[config.mk]
export PLATFORM = ihp-sg13g2
export DESIGN_NAME = event_stream_packer_flat
export DESIGN_NICKNAME = d
export VERILOG_FILES = /design/src/rtl/event_stream_packer_if.sv /design/src/rtl/event_stream_packer.sv /design/src/flat_wrapper.sv
export SDC_FILE = /design/constraint.sdc
export NUM_CORES = 1
export LEC_CHECK = 0
export ABC_AREA = 1
export BUFFER_PORTS_ARGS = -buffer_cell sg13g2_buf_2
export CORE_AREA = 35 35 169 225
export CTS_BUF_LIST = sg13g2_buf_4 sg13g2_buf_8
export CTS_CLUSTER_DIAMETER = 200
export DETAILED_ROUTE_END_ITERATION = 12
export DIE_AREA = 0 0 204 260
export PLACE_DENSITY = 0.67
export SKIP_CTS_REPAIR_TIMING = 1
export SYNTH_ARGS = -nofsm -noshare
export SYNTH_HDL_FRONTEND = slang
export SYNTH_SLANG_ARGS = --single-unit
[constraint.sdc]
create_clock -name clk -period 3.7 [get_ports clk]
set_clock_uncertainty 0.1 [all_clocks]
set_input_delay 0.37 -clock clk [delete_from_list [all_inputs] [get_ports clk]]
set_output_delay 0.37 -clock clk [all_outputs]
set_load 0.05 [all_outputs]
[src/rtl/event_stream_packer_if.sv]
// Event-record input and framed byte output of the event stream packer.
// Latency: none, this is wiring only.
// Backpressure: tx_ready stalls the byte stream; evt_pop is a one-cycle strobe to a FWFT FIFO.
//
// Signals:
//   evt_data  - head-of-FIFO event record (first-word-fall-through)
//   evt_valid - FIFO non-empty
//   evt_pop   - one-cycle pop strobe back to the FIFO
//   tx_data   - framed stream byte
//   tx_valid  - tx_data is valid
//   tx_ready  - sink accepts the byte this cycle
// Modports: master = the packer, slave = FIFO plus byte sink.
interface event_stream_packer_if #(
  parameter int unsigned EVT_W = 72
);
  logic [EVT_W-1:0] evt_data;
  logic             evt_valid;
  logic             evt_pop;
  logic [7:0]       tx_data;
  logic             tx_valid;
  logic             tx_ready;

  modport master (
    input  evt_data,
    input  evt_valid,
    input  tx_ready,
    output evt_pop,
    output tx_data,
    output tx_valid
  );

  modport slave (
    output evt_data,
    output evt_valid,
    output tx_ready,
    input  evt_pop,
    input  tx_data,
    input  tx_valid
  );
endinterface

[src/rtl/event_stream_packer.sv]
// Pops event records from a FWFT FIFO and emits SYNC, SEQ, payload (MSB-first), XOR checksum.
// Latency: first SYNC byte is valid the cycle after evt_pop; one byte per cycle; one idle bubble between frames.
// Backpressure: tx_ready low holds tx_data/tx_valid stable; no new pop until the current frame's checksum fires.
//
// Ports:
//   clk, rst_n  - clock, synchronous active-low reset
//   en          - permit starting new frames (an in-flight frame always completes)
//   bus         - event_stream_packer_if master: evt_data/evt_valid/evt_pop, tx_data/tx_valid/tx_ready
//   busy        - high in any state other than IDLE
//   seq_num     - sequence number the next frame will carry
//   frames_sent - count of completed frames, wraps
module event_stream_packer #(
  parameter int unsigned EVT_W     = 72,
  parameter logic [7:0]  SYNC_BYTE = 8'hA5,
  parameter int unsigned CNT_W     = 16
) (
  input  logic                 clk,
  input  logic                 rst_n,
  input  logic                 en,
  event_stream_packer_if.master bus,
  output logic                 busy,
  output logic [7:0]           seq_num,
  output logic [CNT_W-1:0]     frames_sent
);

  localparam int unsigned NBYTES = (EVT_W + 7) / 8;
  localparam int unsigned PW     = NBYTES * 8;
  // Keep the index at least one bit wide so single-byte payloads elaborate.
  localparam int unsigned IDX_W  = (NBYTES > 1) ? $clog2(NBYTES) : 1;
  localparam logic [IDX_W-1:0] LAST_IDX = IDX_W'(NBYTES - 1);

  typedef enum logic [2:0] {
    S_IDLE,
    S_SYNC,
    S_SEQ,
    S_PAYLOAD,
    S_CSUM
  } state_t;

  state_t           r_state;
  logic [PW-1:0]    r_pw;
  logic [IDX_W-1:0] r_idx;
  logic [7:0]       r_csum;
  logic [7:0]       r_tx_data;
  logic             r_tx_valid;
  logic [7:0]       r_seq;
  logic [CNT_W-1:0] r_frames;

  logic             w_fire;
  logic             w_pop;

  assign w_fire = r_tx_valid & bus.tx_ready;

  // The pop has to coincide with the capture of the FWFT head, so it is
  // decoded from the registered state in the same cycle. Gating with rst_n
  // keeps a reset cycle from consuming an event it would then discard.
  assign w_pop = rst_n & en & bus.evt_valid & (r_state == S_IDLE);

  assign bus.evt_pop  = w_pop;
  assign bus.tx_data  = r_tx_data;
  assign bus.tx_valid = r_tx_valid;

  assign busy        = (r_state != S_IDLE);
  assign seq_num     = r_seq;
  assign frames_sent = r_frames;

  // The payload register doubles as a shift register: the byte on the wire
  // is always taken from its top, and it shifts left by one byte per fire.
  // tx_data is registered, so each state prepares the byte for the next one.
  always_ff @(posedge clk) begin
    if (!rst_n) begin
      r_state    <= S_IDLE;
      r_pw       <= '0;
      r_idx      <= '0;
      r_csum     <= '0;
      r_tx_data  <= '0;
      r_tx_valid <= 1'b0;
      r_seq      <= '0;
      r_frames   <= '0;
    end else begin
      case (r_state)
        S_IDLE: begin
          if (w_pop) begin
            r_pw       <= PW'(bus.evt_data);
            r_tx_data  <= SYNC_BYTE;
            r_tx_valid <= 1'b1;
            r_state    <= S_SYNC;
          end
        end

        S_SYNC: begin
          if (w_fire) begin
            // SYNC is not covered by the checksum; it starts from the SEQ byte.
            r_tx_data <= r_seq;
            r_csum    <= r_seq;
            r_state   <= S_SEQ;
          end
        end

        S_SEQ: begin
          if (w_fire) begin
            r_tx_data <= r_pw[PW-1 -: 8];
            r_pw      <= r_pw << 8;
            r_idx     <= '0;
            r_state   <= S_PAYLOAD;
          end
        end

        S_PAYLOAD: begin
          if (w_fire) begin
            r_csum <= r_csum ^ r_tx_data;
            if (r_idx == LAST_IDX) begin
              // Present the finished checksum straight away, folding in the
              // byte that is leaving this cycle.
              r_tx_data <= r_csum ^ r_tx_data;
              r_state   <= S_CSUM;
            end else begin
              r_tx_data <= r_pw[PW-1 -: 8];
              r_pw      <= r_pw << 8;
              r_idx     <= r_idx + IDX_W'(1);
            end
          end
        end

        S_CSUM: begin
          if (w_fire) begin
            r_tx_valid <= 1'b0;
            r_tx_data  <= '0;
            r_seq      <= r_seq + 8'd1;
            r_frames   <= r_frames + CNT_W'(1);
            r_state    <= S_IDLE;
          end
        end

        default: begin
          r_tx_valid <= 1'b0;
          r_state    <= S_IDLE;
        end
      endcase
    end
  end

endmodule

[src/flat_wrapper.sv]
// flat-port wrapper written by rule: the top's interface ports become plain ports
module event_stream_packer_flat 
#(
  parameter int unsigned EVT_W     = 72,
  parameter logic [7:0]  SYNC_BYTE = 8'hA5,
  parameter int unsigned CNT_W     = 16
)
  (clk, rst_n, en, busy, seq_num, frames_sent, bus_evt_data, bus_evt_valid, bus_tx_ready, bus_evt_pop, bus_tx_data, bus_tx_valid);
  event_stream_packer_if #(.EVT_W(EVT_W)) bus_i ();
  input  logic clk;
  input  logic rst_n;
  input  logic en;
  output logic busy;
  output logic [7:0] seq_num;
  output logic [CNT_W-1:0] frames_sent;
  input wire logic [$bits(bus_i.evt_data)-1:0] bus_evt_data;
  input wire logic [$bits(bus_i.evt_valid)-1:0] bus_evt_valid;
  input wire logic [$bits(bus_i.tx_ready)-1:0] bus_tx_ready;
  output wire logic [$bits(bus_i.evt_pop)-1:0] bus_evt_pop;
  output wire logic [$bits(bus_i.tx_data)-1:0] bus_tx_data;
  output wire logic [$bits(bus_i.tx_valid)-1:0] bus_tx_valid;
  assign bus_i.evt_data = bus_evt_data;
  assign bus_i.evt_valid = bus_evt_valid;
  assign bus_i.tx_ready = bus_tx_ready;
  assign bus_evt_pop = bus_i.evt_pop;
  assign bus_tx_data = bus_i.tx_data;
  assign bus_tx_valid = bus_i.tx_valid;
  event_stream_packer #(.EVT_W(EVT_W), .SYNC_BYTE(SYNC_BYTE), .CNT_W(CNT_W)) u_core (.clk(clk), .rst_n(rst_n), .en(en), .bus(bus_i), .busy(busy), .seq_num(seq_num), .frames_sent(frames_sent));
endmodule
# Word level (Yosys, flattened, before mapping)
# Index checks and enable logic that the tools add are counted.
classes:
  mul: 0
  eq_ne: 12
  n_reduce_logical: 14
  n_div: 0
  n_mux: 28
  add_sub_neg: 3
  magnitude_cmp: 0
  bitwise: 6
  shift: 0
op_table:
  columns: ["operator", "n"]
  rows:
  - ["72-bit two-way mux", 4]
  - ["72-bit one-hot mux with 3 select lines", 1]
  - ["8-bit two-way mux", 7]
  - ["8-bit one-hot mux with 5 select lines", 1]
  - ["3-bit two-way mux", 6]
  - ["16-bit by 1-bit adder with 16-bit output (second input constant)", 1]
  - ["8-bit one-hot mux with 2 select lines", 1]
  - ["3-bit one-hot mux with 5 select lines", 1]
  - ["4-bit two-way mux", 3]
  - ["6-bit AND reduction", 2]
  - ["2-bit by 1-bit != test with 1-bit output (second input constant)", 5]
  - ["8-bit by 1-bit adder with 8-bit output (second input constant)", 1]
  - ["4-bit one-hot mux with 2 select lines", 1]
  - ["8-bit bitwise XOR", 1]
  - ["3-bit by 2-bit == test with 1-bit output (second input constant)", 2]
  - ["3-bit AND reduction", 2]
  - ["3-bit nonzero test", 2]
  - ["5-bit AND reduction", 1]
  - ["5-bit nonzero test", 1]
  - ["4-bit by 1-bit adder with 4-bit output (second input constant)", 1]
  - ["1-bit AND", 4]
  - ["4-bit == test (second input constant)", 1]
  - ["2-bit != test (second input constant)", 2]
  - ["4-bit AND reduction", 1]
  - ["9 further kinds", 11]
totals:
  inputBits: 77
  n_memories: 0
  mem_bits_ro: 0
  elab_cells: 71
  latchBits: 0
  reg_bits: 120
  output_inout_bits: 35
  ramBits: 0

# Longest topological paths before layout
# Gate-level depths: netlist (run 1).
logic_depth:
  word_depth: 5
  depth_mapped: 16
  depth_no_buf: 16

# Worst setup path before layout (run 1)
# OpenSTA, ideal clock, no wires.
synth_timing:
  kind: "reg-to-reg"
  from: "register u_core.r_tx_valid (netlist: u_core.bus.tx_valid)"
  to: "register u_core.r_seq[7] (netlist: u_core.seq_num[7])"
  synth_period_minus_slack_ps: 1580
  stages_incl_launch_ff: 14
  t_required_ps: 3475
  path_slack_ps: 2120
  setup_time_ps: 125
  arrival_time_ps: 1355
  n_path_buf: 0
  path_cell_list: "dfrbpq_1 nand2_1 nor2_2 inv_4 nor2_2 nand2_2 inv_2 nand2_2 nor2_2 nand2_2 nor2_2 nand2_2 o21ai_1 a21oi_1"
synth_between:
  elab_chain_cells: 2
synth_rtl:
  columns: ["element", "line", "text"]
  rows:
  - ["start, declared", "event_stream_packer.sv:45", "logic r_tx_valid;"]
  - ["start signal, assigned", "event_stream_packer.sv:77", "r_tx_valid <= 1'b0;"]
  - ["start signal, assigned", "event_stream_packer.sv:86", "r_tx_valid <= 1'b1;"]
  - ["start signal, assigned", "event_stream_packer.sv:127", "r_tx_valid <= 1'b0;"]
  - ["1-bit AND", "event_stream_packer.sv:52", "assign w_fire = r_tx_valid & bus.tx_ready;"]
  - ["2-bit AND reduction (no source line)", null, null]
  - ["end signal, assigned", "event_stream_packer.sv:129", "r_seq <= r_seq + 8'd1;"]
  - ["end, declared", "event_stream_packer.sv:46", "logic [7:0] r_seq;"]
# No other way between the ends.
# A chain may end at the register's enable or synchronous reset.

# Worst setup path in the final report (run 1)
layout_timing:
  from: "register u_core.r_state[1]"
  to: "register u_core.r_pw[28]"
layout_between:
  elab_chain_cells: 4
  elab_cells_between_ends: 11
  cone_classes: "6 x eq/ne; 1 x mux; 1 x bitwise; 3 x reduce/logical"
layout_rtl:
  columns: ["element", "line", "text"]
  rows:
  - ["start, declared", "event_stream_packer.sv:40", "state_t r_state;"]
  - ["start signal, assigned", "event_stream_packer.sv:72", "r_state <= S_IDLE;"]
  - ["start signal, assigned", "event_stream_packer.sv:87", "r_state <= S_SYNC;"]
  - ["start signal, assigned", "event_stream_packer.sv:96", "r_state <= S_SEQ;"]
  - ["3-bit logical NOT", "event_stream_packer.sv:57, event_stream_packer.sv:81", null]
  - ["1-bit AND", "event_stream_packer.sv:57", "assign w_pop = rst_n & en & bus.evt_valid & (r_state == S_IDLE);"]
  - ["2-bit != test (no source line)", null, null]
  - ["5-bit AND reduction (no source line)", null, null]
  - ["end signal, assigned", "event_stream_packer.sv:84", "r_pw <= PW'(bus.evt_data);"]
  - ["end signal, assigned", "event_stream_packer.sv:103", "r_pw <= r_pw << 8;"]
  - ["end signal, assigned", "event_stream_packer.sv:119", "r_pw <= r_pw << 8;"]
  - ["end, declared", "event_stream_packer.sv:41", "logic [PW-1:0] r_pw;"]
# Several ways; a longest one is shown, not always the timed one.

==> impl_metrics.toml, run 1 <==
[drt]
drt-total-wl_um = 24400
drt-pass1-iter-count = 5
detail_route.vias_per_cell = 5.39
antenna_left = 0
detailedRoute.firstIterationViolations = 306
route.vias.total = 5432
wl_per_cell_um = 24.2
final_routed_drc_violation_total = 0

[clock_network]
cts_buffers = 49
cts_tree = "done"
h_tree_levels = 5
number_of_buffers_on_the_longest_clock_path = 3
cts.reportedPaths.clkPinSlew_ns = 0.02
tritoncts_num_sinks = 120
cts_root_buf = "sg13g2_buf_8"
clk_latency_ns = 0.30

[min_path]
holdCritStartpoint = "bus_evt_data[7]"
worst_hold_check_path_type = "input pin to register"

[setup_path]
worstPathCellList = "inv_1 -> nor2_2 -> inv_2 -> nor2_2 -> inv_4 -> o21ai_1 -> nor2_1 -> nand2_2 -> inv_1 -> buf_1 -> buf_1 -> buf_1 -> buf_1 -> buf_1 -> o21ai_1 -> a21oi_1"
crit_path_start = "u_core.r_state[1]"
critical_path_peak_fanout = 8
origin_of_the_critical_flop_to_flop_path = "u_core.r_state[1]"
critical_path_arrival_ns = 2.20
critical_path.most_common_cell = "sg13g2_buf_1"
critical_path.startpoint_type = "register"
slowest_delay_ns = 0.21
start_to_end_type_of_the_worst_setup_path = "register to register"
cp_data_required_time_ns = 3.77
critical_path.slowest_cell = "sg13g2_dfrbpq_1"
end_kind = "register"

[floorplan]
dieHeight_um = 260
number_of_tapcells = 0
initial_standard_cell_utilization_of_the_core_pct = 44.6
io_pins = 112
dieWidth_um = 204
die_area_mm2 = 0.0530
placementRows = 49
core_mm2 = 0.0248

[global_routing]
vias_in_the_first_global_route = 5472
overflow = 0
global_route_wire_length_before_repair_um = 37100
track_usage_pct = 6.13
grt_start_max_net_pins = 17
number_of_antenna_violations_at_the_first_check_in_global_routing = 0

[power_and_ir_drop]
ir_worst_vdd_v = 0.00552
design_power_total_mw = 5.32
power_frac_seq_pct = 47.1
fraction_of_power_spent_switching_nets_pct = 29.3
power.clock.fraction_pct = 26.7
power.internal_mw = 3.76
power_density_mw_per_mm2 = 375
total_leakage_power_nw = 737
comb_power_share_pct = 26.2
total_switching_power_mw = 1.56

[placement]
routabilityCongestion = 0.525
portBuffers = 111
hpwl_um = 19300
post-place-cells = 951

[synth]
synth.ff_latch_count = 120
postSynthAreaPerCell_um2 = 15.9
synthDominantCellAreaShare_pct = 53.1
ys_types = 28
yosys_warnings = 1
yosys.area.top_type = "sg13g2_dfrbpq_1"
synth_top_cells_by_area = "sg13g2_dfrbpq_1 53%, sg13g2_a21oi_1 14%, sg13g2_o21ai_1 8.0%"
yosys_most_used_dff = "sg13g2_dfrbpq_1"
synth_cells = 697
synthesis.area_mm2 = 0.0111
yosysSeqAreaShare_pct = 53.1

[sta]
unrepaired_setup_endpoints_after_global_routing = "false"
timing.final.setup_violations = 0
fin_crit_ns = 2.13
timing.max_slew.rel_slack_pct = 85.7
drv_slew = 0
share_of_the_clock_period_used_by_the_worst_path_after_layout_pct = 57.6
finalSetupTns_ns = 0
fmax_mhz = 469
drv_fanout = 1
timing.final.hold_violations = 0
timing_worst_slew_pin_value_ns = 0.357

[job]
maxCapViolations = 0

[cells_and_area]
drive_gt1_share_pct = 18.4
final_cell_count_no_fill = 1008
diodes = 0
area_growth_syn_to_layout_pct = 28.2
post_layout_net_count = 1079

[outcome]
violations_in_the_final_reports = "fanout limit"
run_status = "finished, violations left"
==> worst paths after layout <==
path,endpoint,cells after the start,slack (ns)
max,u_core.r_pw[28],16,1.57
min,u_core.r_pw[7],3,0.17
max reg2reg,u_core.r_pw[28],16,1.57
min reg2reg,u_core.r_pw[3],2,0.22
==> sequential cells by signal (all words and copies together), names as in the netlist <==
name and flops:
u_core.r_pw 72, u_core.seq_num 8, u_core.r_csum 8, u_core.bus.tx_data 8, u_core.r_state 3, u_core.bus.tx_valid 1
u_core.frames_sent 16, u_core.r_idx 4
==> cell families (layout without fill, tap and decap cells) <==
family	count (synthesis)	count (layout)	share of synthesized area, %
other cells	1	120	0.0656
xor+xnor	10	10	1.31
simple gates	201	201	16.0
buf+inv	90	282	6.45
compound gates	275	275	23.0
flops	120	120	53.1
==> routing by layer <==
metal	track usage [%]	part of all wire (%)	wire (µm)
Metal5	0	0	0
Metal4	0.0564	2.4	587
Metal3	9.16	42	10300
Metal2	16.0	56	13500
==> metrics by stage <==
step	utilization [%]	hold WS, ns	cell area, µm²	setup slack (ns)
global route	57.2	0.144	14200	1.37
detailed placement	52.3	0.211	13000	1.49
floorplan	-	0.191	11900	2.12
CTS	57.2	0.146	14200	1.58
global placement	52.3	0.205	13000	1.55
finish	57.2	0.165	14200	1.57
==> cell type report <==
class	instances	area (µm²)
clock inverters	8	43.5
inverters	43	249
repair buffers	182	1520
flip-flops and latches	120	5880
fillers	1400	10600
multi-input cells	486	4460
tie cells	120	871
clock buffers	49	1160
==> worst max-delay path, delay by kind of cell (launching register included) <==
family	cells	cell delay (ns)
AOI/OAI and AO/OA	3	0.28
and+or+nand+nor	4	0.37
DFF	1	0.21
buffers and inverters	9	1.04
==> synthesized netlist by cell type (8+ instances only) <==
cell type,n
sg13g2_nor2_1,50
sg13g2_buf_1,28
sg13g2_inv_1,39
sg13g2_dfrbpq_1,120
sg13g2_nor3_1,32
sg13g2_nor2_2,9
sg13g2_a221oi_1,9
sg13g2_buf_4,11
sg13g2_a21oi_1,168
sg13g2_nand2_2,8
sg13g2_nand2_1,16
sg13g2_nor2b_1,70
sg13g2_o21ai_1,97
==> cell usage in the layout (no fill, tap or decap), drive strengths merged <==
cell,instances
o21ai,97
nand3b,2
tiehi,120
and2,2
nand3,4
and3,1
dfrbpq,120
xnor2,5
nor3,33
nand4,4
a221oi,9
nand2,24
xor2,5
nor2,59
nor2b,72
buf,231
a21oi,169
inv,51
==> power groups by stage <==
stage	Sequential, mW	Combinational, mW	Clock [mW]
floorplan	2.52	1.06	0
global placement	2.52	1.37	0
detailed placement	2.52	1.39	0
CTS	2.51	1.40	1.43
global route	2.54	1.59	1.50
finish	2.50	1.40	1.42
(Power assumes the default switching activity.)
==> run 2, diff against run 1 <==
==> constraint.sdc (replaced) <==
create_clock -name clk -period 2.15 [get_ports clk]
set_clock_uncertainty 0.1 [all_clocks]
set_input_delay 0.215 -clock clk [delete_from_list [all_inputs] [get_ports clk]]
set_output_delay 0.215 -clock clk [all_outputs]
set_load 0.05 [all_outputs]
==> run 2 against run 1 <==
  * The flow still finishes with violations (fanout limit)
  * Sequential power is 72% higher
  * Via count up 0.61%
  * Fmax rose by 19%
  * Die area is the same
  * First-iteration DRC count down 1.6%
  * Wire length rose by 1.4%
  * Largest cell class unchanged
  * Sequential cell count did not move
==> impl_metrics.toml, run 2 (same netlist as run 1, synthesis figures left out) <==
[drt]
detail_route.vias_per_cell = 5.37
wl_per_cell_um = 24.3
final_routed_drc_violation_total = 0
drt-pass1-iter-count = 4
dr_wl_metal3_um = 10500
metal2_length_um = 13600
antenna_left = 0
route.vias.total = 5465
metal4_wirelength_um = 553
drt-total-wl_um = 24700
detailedRoute.firstIterationViolations = 301

[global_routing]
grt_util_metal2_pct = 15.7
grt_start_max_net_pins = 17
vias_in_the_first_global_route = 5509
global_route.peak_usage_layer = "Metal2"
number_of_antenna_violations_at_the_first_check_in_global_routing = 0
track_usage_pct = 6.13
metal4_usage_pct = 0
use_metal3_pct = 9.45
overflow = 0
global_route_wire_length_before_repair_um = 37100

[floorplan]
die_area_mm2 = 0.0530
initial_standard_cell_utilization_of_the_core_pct = 44.6
core_mm2 = 0.0248
io_pins = 112
placementRows = 49
dieWidth_um = 204
dieHeight_um = 260
number_of_tapcells = 0

[placement]
routabilityCongestion = 0.523
placed_cell_area_mm2 = 0.0130
post-place-cells = 958
portBuffers = 111
hpwl_um = 19700

[setup_path]
cp_data_required_time_ns = 2.22
critical_path_peak_fanout = 8
critical_path_arrival_ns = 1.86
rr_endpoint = "u_core.r_pw[50]"
end_kind = "register"
r2r_cells = 10
worst-r2r-setup-slack_ns = 0.36
start_to_end_type_of_the_worst_setup_path = "register to register"
origin_of_the_critical_flop_to_flop_path = "u_core.r_state[1]"
critical_path.startpoint_type = "register"

[cells_and_area]
n_fill_cell = 1429
diodes = 0
registers.top_by_ff_count = "u_core.r_pw"
total_area_of_multi_input_combinational_cells_mm2 = 0.00446
sequential_cell_area_mm2 = 0.00588
post_layout_net_count = 1089
drive_gt1_share_pct = 18.2
final_cell_mix = "168 x sg13g2_a21oi_1, 120 x sg13g2_dfrbpq_1, 120 x sg13g2_tiehi"
layout.cell_area.non_filler_mm2 = 0.0143
layout_commonest_cell = "sg13g2_a21oi_1"
area_growth_syn_to_layout_pct = 29.1
final_cell_count_no_fill = 1018
largest_register_ff_count = 72

[min_path]
min_delay_path_depth = 3
end_point_of_the_worst_hold_path = "u_core.r_pw[5]"
worst_hold_check_path_type = "input pin to register"
holdCritStartpoint = "bus_evt_data[5]"

[job]
maxCapViolations = 0

[clock_network]
cts_tree = "done"
tritoncts_num_sinks = 120
cts_root_buf = "sg13g2_buf_8"
cts_buffers = 49
number_of_buffers_on_the_longest_clock_path = 3
clk_latency_ns = 0.30
h_tree_levels = 5
cts.reportedPaths.clkPinSlew_ns = 0.02

[sta]
timing.final.hold_violations = 0
timing_worst_slew_pin_value_ns = 0.223
fin_crit_ns = 1.79
unrepaired_setup_endpoints_after_global_routing = "false"
share_of_the_clock_period_used_by_the_worst_path_after_layout_pct = 83.3
fmax_mhz = 558
drv_fanout = 1
timing.max_slew.rel_slack_pct = 91.1
drv_slew = 0
finalSetupTns_ns = 0
timing.final.setup_violations = 0

[power_and_ir_drop]
ir_worst_vdd_v = 0.00635
total_leakage_power_nw = 723
design_power_total_mw = 9.21
power_density_mw_per_mm2 = 645

[outcome]
run_status = "finished, violations left"
violations_in_the_final_reports = "fanout limit"
run 2: cell types whose count changed in the layout (fill, tap and decap cells not counted), sizes merged:
cell,change
buf,+7
dlygate4sd3,+3
run 2: stage by stage:
stage                     setup slack (ns)  hold slack [ns]  util (%)
after CTS                            0.330         -0.00569      57.4
final                                0.359           0.0131      57.6
after global placement               0.337            0.206      52.5
after global routing                 0.155          0.00194      57.6
after detailed placement             0.332            0.210      52.5
after floorplan                      0.570            0.191         -
run 2: report_power, final:
part           total (mW)  switching, mW  internal (mW)
Clock                2.45          0.777           1.67
Combinational        2.46           1.65          0.813
Sequential           4.30          0.279           4.02
run 2: layout make-up:
type / count / area share [%]
Sequential cell: 120 / 41.2
Clock buffer: 49 / 8.09
Multi-Input combinational cell: 486 / 31.2
Timing Repair Buffer: 192 / 11.4
Tie cell: 120 / 6.10
Inverter: 43 / 1.74
Clock inverter: 8 / 0.305
run 2: worst max path at each step:
stage / start / endpoint / slack, ns / cells after the start
after global routing: u_core.r_state[1] / u_core.r_pw[50] / 0.16 / 10
final: u_core.r_state[1] / u_core.r_pw[50] / 0.36 / 10
after global placement: u_core.r_state[1] / u_core.r_pw[48] / 0.34 / 10
after CTS: u_core.r_state[1] / u_core.r_pw[50] / 0.33 / 10
after floorplan: u_core.bus.tx_valid / u_core.seq_num[7] / 0.57 / 13
after detailed placement: u_core.r_state[1] / u_core.r_pw[50] / 0.33 / 10
run 2: routing by layer:
metal	up-vias	part of all wire [%]
Metal1	3009	-
Metal2	2362	55
Metal3	92	43
Metal4	2	2.2
Metal5	-	0.020
run 2: worst max-delay path, cell delays in order, from the launching register on:
cell	delay, ns
sg13g2_dfrbpq_1	0.21
sg13g2_inv_1	0.08
sg13g2_nor2_2	0.08
sg13g2_buf_1	0.17
sg13g2_buf_1	0.24
sg13g2_buf_1	0.21
sg13g2_buf_1	0.17
sg13g2_buf_1	0.17
sg13g2_nor2b_1	0.06
sg13g2_a21oi_1	0.08
sg13g2_a21oi_1	0.08
==> run 3, diff against run 2 <==
==> constraint.sdc (replaced) <==
create_clock -name clk -period 1.8 [get_ports clk]
set_clock_uncertainty 0.1 [all_clocks]
set_input_delay 0.18 -clock clk [delete_from_list [all_inputs] [get_ports clk]]
set_output_delay 0.18 -clock clk [all_outputs]
set_load 0.05 [all_outputs]
==> run 3 against run 2 <==
  * The flow still finishes with violations (fanout limit)
  * Die area stayed put
  * Global-route usage about the same
  * Clock-buffer cell count unchanged
  * Sequential power is 20% higher
  * Cell count rose by 1.8%
  * Critical path depth rose by 4
  * Sequential share of layout area fell by 0.65 points
  * Critical path type unchanged
==> impl_metrics.toml, run 3 (same netlist as run 1, synthesis figures left out) <==
[placement]
portBuffers = 111
routabilityCongestion = 0.524
post-place-cells = 969
hpwl_um = 19500
placed_cell_area_mm2 = 0.0131
dpl_worst_slack_ns = -0.0817

[sta]
fmax_mhz = 611
timing_worst_slew_pin_value_ns = 0.219
timing.max_slew.rel_slack_pct = 91.2
finalSetupTns_ns = 0
fin_crit_ns = 1.64
timing.final.hold_violations = 0
fin_ws_ns = 0.163
share_of_the_clock_period_used_by_the_worst_path_after_layout_pct = 91.0
timing.final.setup_violations = 0
unrepaired_setup_endpoints_after_global_routing = "false"
drv_fanout = 1
drv_slew = 0
hold_ws_ns = 0.0362

[cells_and_area]
layout_commonest_cell = "sg13g2_a21oi_1"
diodes = 0
layout.cell_area.non_filler_mm2 = 0.0145
area_growth_syn_to_layout_pct = 31.2
post_layout_net_count = 1107
largest_register_ff_count = 72
registers.top_by_ff_count = "u_core.r_pw"
final_cell_count_no_fill = 1036
layout.core_utilization_pct = 58.5
final_cell_mix = "168 x sg13g2_a21oi_1, 120 x sg13g2_dfrbpq_1, 120 x sg13g2_tiehi"
drive_gt1_share_pct = 18.8

[power_and_ir_drop]
total_leakage_power_nw = 720
ir_worst_vdd_v = 0.0150
design_power_total_mw = 11.1
power_density_mw_per_mm2 = 768

[clock_network]
clk_latency_ns = 0.30
number_of_buffers_on_the_longest_clock_path = 3
cts_buffers = 49
cts_root_buf = "sg13g2_buf_8"
cts_tree = "done"
cts.reportedPaths.clkPinSlew_ns = 0.02
tritoncts_num_sinks = 120
h_tree_levels = 5

[global_routing]
overflow = 0
number_of_antenna_violations_at_the_first_check_in_global_routing = 0
vias_in_the_first_global_route = 5497
global_route_wire_length_before_repair_um = 37100
track_usage_pct = 6.13
grt_start_max_net_pins = 17

[drt]
detailedRoute.firstIterationViolations = 284
metal2_length_um = 13600
detail_route.vias_per_cell = 5.34
dr_wl_metal3_um = 10400
route.vias.total = 5530
drt-total-wl_um = 24600
antenna_left = 0
wl_per_cell_um = 23.8
metal4_wirelength_um = 558
drt-pass1-iter-count = 4
final_routed_drc_violation_total = 0

[floorplan]
die_area_mm2 = 0.0530
placementRows = 49
initial_standard_cell_utilization_of_the_core_pct = 44.6
io_pins = 112
core_mm2 = 0.0248
number_of_tapcells = 0
dieWidth_um = 204
dieHeight_um = 260

[min_path]
worst_hold_check_path_type = "input pin to register"

[outcome]
violations_in_the_final_reports = "fanout limit"
run_status = "finished, violations left"

[setup_path]
critical_path.startpoint_type = "register"
end_kind = "register"
critical_path_arrival_ns = 1.71
start_to_end_type_of_the_worst_setup_path = "register to register"
critical_path_peak_fanout = 8
cp_data_required_time_ns = 1.87

[job]
maxCapViolations = 0
==> run 3: cell type report <==
class | count | area (µm²)
fill | 1401 | 10300
sequential | 120 | 5880
multi-input combinational | 486 | 4460
timing repair buffer | 210 | 1850
clock buffer | 49 | 1160
tie | 120 | 871
inverter | 43 | 249
clock inverter | 8 | 43.5
==> run 3: worst paths after layout <==
path                                        start              end  slack, ns  cells past startpoint
worst max-delay path            u_core.r_state[1]  u_core.r_pw[13]       0.16                     14
worst min register to register     u_core.r_pw[1]   u_core.r_pw[1]       0.21                      2
worst max register to register  u_core.r_state[1]  u_core.r_pw[13]       0.16                     14
worst min-delay path             bus_evt_data[29]  u_core.r_pw[29]       0.04                      4
==> run 3: power by group <==
group | internal [mW] | switching, mW
registers | 4.80 | 0.336
logic | 1.09 | 1.98
clock network | 2.00 | 0.937
total | 7.89 | 3.25
==> run 3: critical path, stage by stage (launching register included) <==
cell and delay [ns]:
sg13g2_dfrbpq_1 0.21, sg13g2_inv_1 0.09, sg13g2_nor2_2 0.10, sg13g2_inv_2 0.08, sg13g2_nor2_2 0.09, sg13g2_inv_4 0.05
sg13g2_o21ai_1 0.12, sg13g2_nor2_1 0.07, sg13g2_nand2_2 0.04, sg13g2_inv_1 0.07, sg13g2_buf_8 0.10, sg13g2_buf_2 0.10
sg13g2_buf_1 0.14, sg13g2_o21ai_1 0.11, sg13g2_a21oi_1 0.05
==> run 3: routing by layer <==
metal | GRT usage (%) | vias to the layer above | share of wire [%]
Metal3 | 9.42 | 101 | 42
Metal5 | 0 | - | 0
Metal4 | 0 | 0 | 2.3
Metal1 | - | 3043 | -
Metal2 | 15.7 | 2386 | 55
